$ cat config.mk
export PLATFORM = asap7
export DESIGN_NAME = red_seq
export DESIGN_NICKNAME = d
export VERILOG_FILES = /design/src/rtl/red_seq.sv
export SDC_FILE = /design/constraint.sdc
export NUM_CORES = 1
export LEC_CHECK = 0
export ABC_CLOCK_PERIOD_IN_PS = 1672
export BUFFER_PORTS_ARGS = -buffer_cell BUFx4_ASAP7_75t_R
export CORE_UTILIZATION = 25
export CORNER = WC
export CTS_CLUSTER_DIAMETER = 8
export DETAILED_ROUTE_END_ITERATION = 12
export GPL_ROUTABILITY_DRIVEN = 1
export PLACE_DENSITY = 0.45
export SLEW_MARGIN = 20
export SYNTH_ARGS = -nofsm -noshare
export SYNTH_HDL_FRONTEND = slang
export SYNTH_SLANG_ARGS = --single-unit
$ cat constraint.sdc
# times in ps, capacitances in fF
create_clock -name clk -period 1672 [get_ports clk]
set_input_delay 418 -clock clk [delete_from_list [all_inputs] [get_ports clk]]
set_output_delay 418 -clock clk [all_outputs]
set_load 3 [all_outputs]
$ cat src/rtl/red_seq.sv
// ---------------------------------------------------------------------------
// red_seq -- multi-cycle sequencer for the ALU's 16-bit reduction (RED) op.
//
// The two operands are treated as four signed bytes. One shared 10-bit adder
// is used three times:
//   LOW  : pL = sext(aL) + sext(bL)          (9-bit partial)
//   HIGH : pH = sext(aH) + sext(bH)          (9-bit partial)
//   FIN  : R  = sext(pL) + sext(pH)          (10-bit, range -512..508)
// The result is sign-extended to 16 bits, registered into Sum, and flagged
// with a one-cycle done pulse.
//
// Ports:
//   clk    in   1   core clock, rising edge
//   rst_n  in   1   asynchronous active-low reset; clears all state
//   start  in   1   request, only looked at while IDLE
//   abort  in   1   synchronous flush back to IDLE, no done; beats start
//   A      in  16   operand 1 {aH, aL}, latched when start is accepted
//   B      in  16   operand 2 {bH, bL}, latched when start is accepted
//   busy   out  1   high whenever the sequencer is not IDLE
//   done   out  1   one-cycle pulse; Sum is valid from this cycle on
//   Sum    out 16   registered result, held until the next done
// ---------------------------------------------------------------------------
module red_seq (
  input  logic        clk,
  input  logic        rst_n,
  input  logic        start,
  input  logic        abort,
  input  logic [15:0] A,
  input  logic [15:0] B,
  output logic        busy,
  output logic        done,
  output logic [15:0] Sum
);

  typedef enum logic [1:0] {
    IDLE = 2'd0,
    LOW  = 2'd1,
    HIGH = 2'd2,
    FIN  = 2'd3
  } state_t;

  state_t      state;
  state_t      state_nxt;

  // Latched operands: the pipeline is free to change A/B after acceptance.
  logic [15:0] a_q;
  logic [15:0] b_q;

  // Partial sums; 9 bits each since two signed bytes never overflow 9 bits.
  logic [8:0]  p_low;
  logic [8:0]  p_high;

  logic        done_q;
  logic [15:0] sum_q;

  // Shared adder and its per-state operand selection.
  logic [9:0]  add_x;
  logic [9:0]  add_y;
  logic [9:0]  add_s;

  // Register-load strobes decoded from the current state.
  logic        ld_ops;
  logic        ld_low;
  logic        ld_high;
  logic        ld_sum;

  // -------------------------------------------------------------------------
  // Next-state and datapath control
  // -------------------------------------------------------------------------
  // NOTE: every signal gets a default before the case statement; a path that
  // left one unassigned would make synthesis infer a latch to hold it.
  always_comb begin
    state_nxt = state;
    add_x     = '0;
    add_y     = '0;
    ld_ops    = 1'b0;
    ld_low    = 1'b0;
    ld_high   = 1'b0;
    ld_sum    = 1'b0;

    unique case (state)
      IDLE: begin
        if (start) begin
          state_nxt = LOW;
          ld_ops    = 1'b1;
        end
      end

      LOW: begin
        add_x     = {{2{a_q[7]}}, a_q[7:0]};
        add_y     = {{2{b_q[7]}}, b_q[7:0]};
        ld_low    = 1'b1;
        state_nxt = HIGH;
      end

      HIGH: begin
        add_x     = {{2{a_q[15]}}, a_q[15:8]};
        add_y     = {{2{b_q[15]}}, b_q[15:8]};
        ld_high   = 1'b1;
        state_nxt = FIN;
      end

      FIN: begin
        add_x     = {p_low[8], p_low};
        add_y     = {p_high[8], p_high};
        ld_sum    = 1'b1;
        state_nxt = IDLE;
      end

      default: state_nxt = IDLE;
    endcase

    // abort wins over everything, including a start seen in IDLE: no load,
    // no result update, straight back to IDLE.
    if (abort) begin
      state_nxt = IDLE;
      ld_ops    = 1'b0;
      ld_low    = 1'b0;
      ld_high   = 1'b0;
      ld_sum    = 1'b0;
    end
  end

  assign add_s = add_x + add_y;

  // -------------------------------------------------------------------------
  // State and datapath registers
  // -------------------------------------------------------------------------
  // NOTE: clocked state uses non-blocking assignments so every register
  // samples the pre-edge values regardless of statement order.
  always_ff @(posedge clk or negedge rst_n) begin
    if (!rst_n) begin
      // NOTE: operand and partial registers are reset too, so an aborted or
      // reset operation never leaves stale data visible after reset.
      state  <= IDLE;
      a_q    <= '0;
      b_q    <= '0;
      p_low  <= '0;
      p_high <= '0;
      done_q <= 1'b0;
      sum_q  <= '0;
    end else begin
      state  <= state_nxt;
      done_q <= ld_sum;

      if (ld_ops) begin
        a_q <= A;
        b_q <= B;
      end

      // The adder result fits in 9 bits for byte sums; bit 9 is a copy of
      // bit 8 and is dropped.
      if (ld_low)  p_low  <= add_s[8:0];
      if (ld_high) p_high <= add_s[8:0];

      if (ld_sum)  sum_q  <= {{6{add_s[9]}}, add_s};
    end
  end

  // busy is a pure decode of the state register, so no input reaches it
  // combinationally.
  assign busy = (state != IDLE);
  assign done = done_q;
  assign Sum  = sum_q;

endmodule

==> flow_summary.json <==
{
  "wl_per_cell_um": 2.139,
  "postCtsResizedCells": 0,
  "grt_max_degree": 65,
  "syn_area_per_cell_um2": 0.1468,
  "finalCritPeriodShare_pct": 56.93,
  "reg2reg_depth": 14,
  "die_w_um": 17.40,
  "avgViaCountPerCell": 6.470,
  "postCtsSetupBuffers": 0,
  "drt-m2-wl_um": 495,
  "design.core.area_um2": 231.9,
  "clk_latency_ps": 91,
  "final.setup.tns_ps": 0,
  "boundaryPins": 54,
  "netlist_area_um2": 59.33,
  "total_power_mw": 0.1349,
  "dp.final_hpwl_um": 1014,
  "drc": 0,
  "clock_sinks": 63,
  "synth-seq-area-share_pct": 40.26,
  "p_leak_nw": 664.4,
  "die_area_um2": 302.9,
  "tightest_slew_ps": 232.3,
  "clockRootBuffer": "BUFx4",
  "outcome": "completed",
  "holdPathStages": 1,
  "r2r_start": "state[1]$_DFFE_PN0P_",
  "dr.pass1.iters": 3,
  "wl_m3_um": 683,
  "postSynth.asyncResetShare_pct": 100.0,
  "synth_area_leaders": "DFFASRHQNx1 40%, AO21x1 5.9%, AO211x2 5.5%, NOR2x1 5.5%, AND2x2 4.9%",
  "ys_seq_elements": 63,
  "routed_wl_um": 1320,
  "cts_buffers": 9,
  "min-delay-start": "p_high[1]$_DFFE_PN0P_",
  "area_delta_synth_final_pct": 17.42,
  "cts_tree": "done",
  "gp_congestion": 0.5293,
  "p_per_area_nw_per_um2": 1937,
  "startpoint_type": "register",
  "row_count": 56,
  "yosys_warnings": 1,
  "final-max-slew-violation-count": 0,
  "slew_headroom_pct": 27.40,
  "num_antenna_cells": 0,
  "path_clk_slew_ps": 29,
  "htree_levels": 3,
  "via_count": 3992,
  "drive_above_1_share_pct": 34.85,
  "wl_m4_um": 68,
  "min_period_ps": 951.8,
  "cp.arrival_ps": 1010,
  "reg2reg_slack_ps": 720,
  "synth.most_common_cell": "DFFASRHQNx1",
  "holdCritPathClass": "register to register",
  "crit_path_end_kind": "register",
  "clock_skew_ps": 5.333,
  "hold_viol_final": 0,
  "grt_pass1_vias": 3774,
  "drv_cap": 0,
  "grt_pass1_wl_um": 2004,
  "portBuffers": 53,
  "synth_top_area_share_pct": 40.26,
  "rsz0062_at_grt": "no",
  "nets": 541,
  "ant_nets": 0,
  "overflow": 0,
  "cts_buffer_depth": 2,
  "ys_types": 42,
  "setup_violations": 0,
  "min_to": "p_high[1]$_DFFE_PN0P_",
  "track_usage_pct": 5.338,
  "synthCells": 404,
  "yosysTopAreaCell": "DFFASRHQNx1",
  "drt_iter0_drc": 79,
  "worstPathRequired_ps": 1730,
  "cts-hold-fix-buffers": 0,
  "synth_flop_cell": "DFFASRHQNx1",
  "cp_max_fo": 31,
  "netlist_top_cells_count": "63 x DFFASRHQNx1, 40 x AO21x1, 37 x NOR2x1",
  "timing.rr.end": "p_high[8]$_DFFE_PN0P_",
  "max_freq_ghz": 1.051,
  "start_util_pct": 25.58,
  "ir_worst_vdd_uv": 415.1,
  "crit_type": "register to register",
  "die_h_um": 17.40
}
metal layers:
layer,up-vias,GRT usage [%],share of wire [%]
M3,161,11.06,52
M6,0,0,0
M1,1520,-,-
M2,2254,10.90,38
M5,0,2.540,5.5
M7,-,0,0
M4,57,1.551,5.2
sequential cells by signal, indices dropped and copies added (netlist names):
name and cells:
a_q 16, state 2, b_q 16, p_low 9, done 1, Sum 10, p_high 9
per-stage QoR:
step	util [%]	instances	cell area, um2	setup WS [ps]	hold WS, ps
after floorplan	-	466	62.04	923.8	78.98
after global placement	29.36	604	68.09	736.0	85.40
after detailed placement	29.36	604	68.09	719.5	84.22
after CTS	30.04	617	69.66	717.4	84.06
after global routing	30.04	617	69.66	679.1	89.69
final	30.04	617	69.66	720.2	84.56
power by group:
| group | internal, mW | switching (mW) | leakage [nW] |
|---|---|---|---|
| registers | 0.0462 | 0.00923 | 151 |
| clock network | 0.0135 | 0.0114 | 27.6 |
| logic | 0.0288 | 0.0251 | 486 |
how the worst max path moves through the flow:
stage                            end                  from  slack, ps  depth (start not counted)
6_report       p_high[8]$_DFFE_PN0P_  state[1]$_DFFE_PN0P_        720                         14
3_3_place_gp   p_high[8]$_DFFE_PN0P_  state[1]$_DFFE_PN0P_        736                         14
3_5_place_dp   p_high[8]$_DFFE_PN0P_  state[1]$_DFFE_PN0P_        719                         14
5_1_grt         p_low[8]$_DFFE_PN0P_  state[1]$_DFFE_PN0P_        679                         14
4_1_cts        p_high[8]$_DFFE_PN0P_  state[1]$_DFFE_PN0P_        717                         14
2_1_floorplan  p_high[8]$_DFFE_PN0P_  state[1]$_DFFE_PN0P_        924                         14
placed cells by master, fill, tap and decap left out, drive strengths merged, types with 7 or more instances in the layout:
master	instances
BUF	70
DFFASRHQN	63
TIEHI	63
AO21	43
NOR2	37
AND2	33
INV	33
NAND2	20
OR3	17
OA21	17
AO211	14
AOI21	13
AND3	11
AOI211	9
XNOR2	9
OA211	7
worst max-delay path: stages (launching register included):
cell         delay (ps)
DFFASRHQNx1         154
BUFx2               144
AO211x2              84
AO22x1               47
INVx2                21
FAx1                 45
INVx1                31
OR3x1                46
AND4x1               33
OA21x2               43
MAJx2                45
MAJx2                46
FAx1                100
AND2x2               58
AOI21x1              19
kinds of logic (layout without fill, tap and decap cells):
| group | Yosys count | after routing | share of synthesized area [%] |
|---|---|---|---|
| other | 1 | 63 | 0.07373 |
| adders and majority gates | 7 | 7 | 1.794 |
| xor gates and xnor gates | 11 | 11 | 2.974 |
| DFF | 63 | 63 | 40.26 |
| AOI/OAI and AO/OA | 126 | 126 | 27.33 |
| and+or+nand+nor | 132 | 132 | 19.96 |
| buffers and inverters | 64 | 103 | 7.619 |
layout make-up:
type / instances / area [um2]
clock buffer: 13 / 1.575
fill: 1094 / 162.2
inverter: 33 / 1.560
multi-input combinational: 276 / 30.88
sequential: 63 / 23.88
tap: 112 / 3.266
tie: 63 / 2.756
timing repair buffer: 57 / 5.745
(Power assumes the default switching activity.)
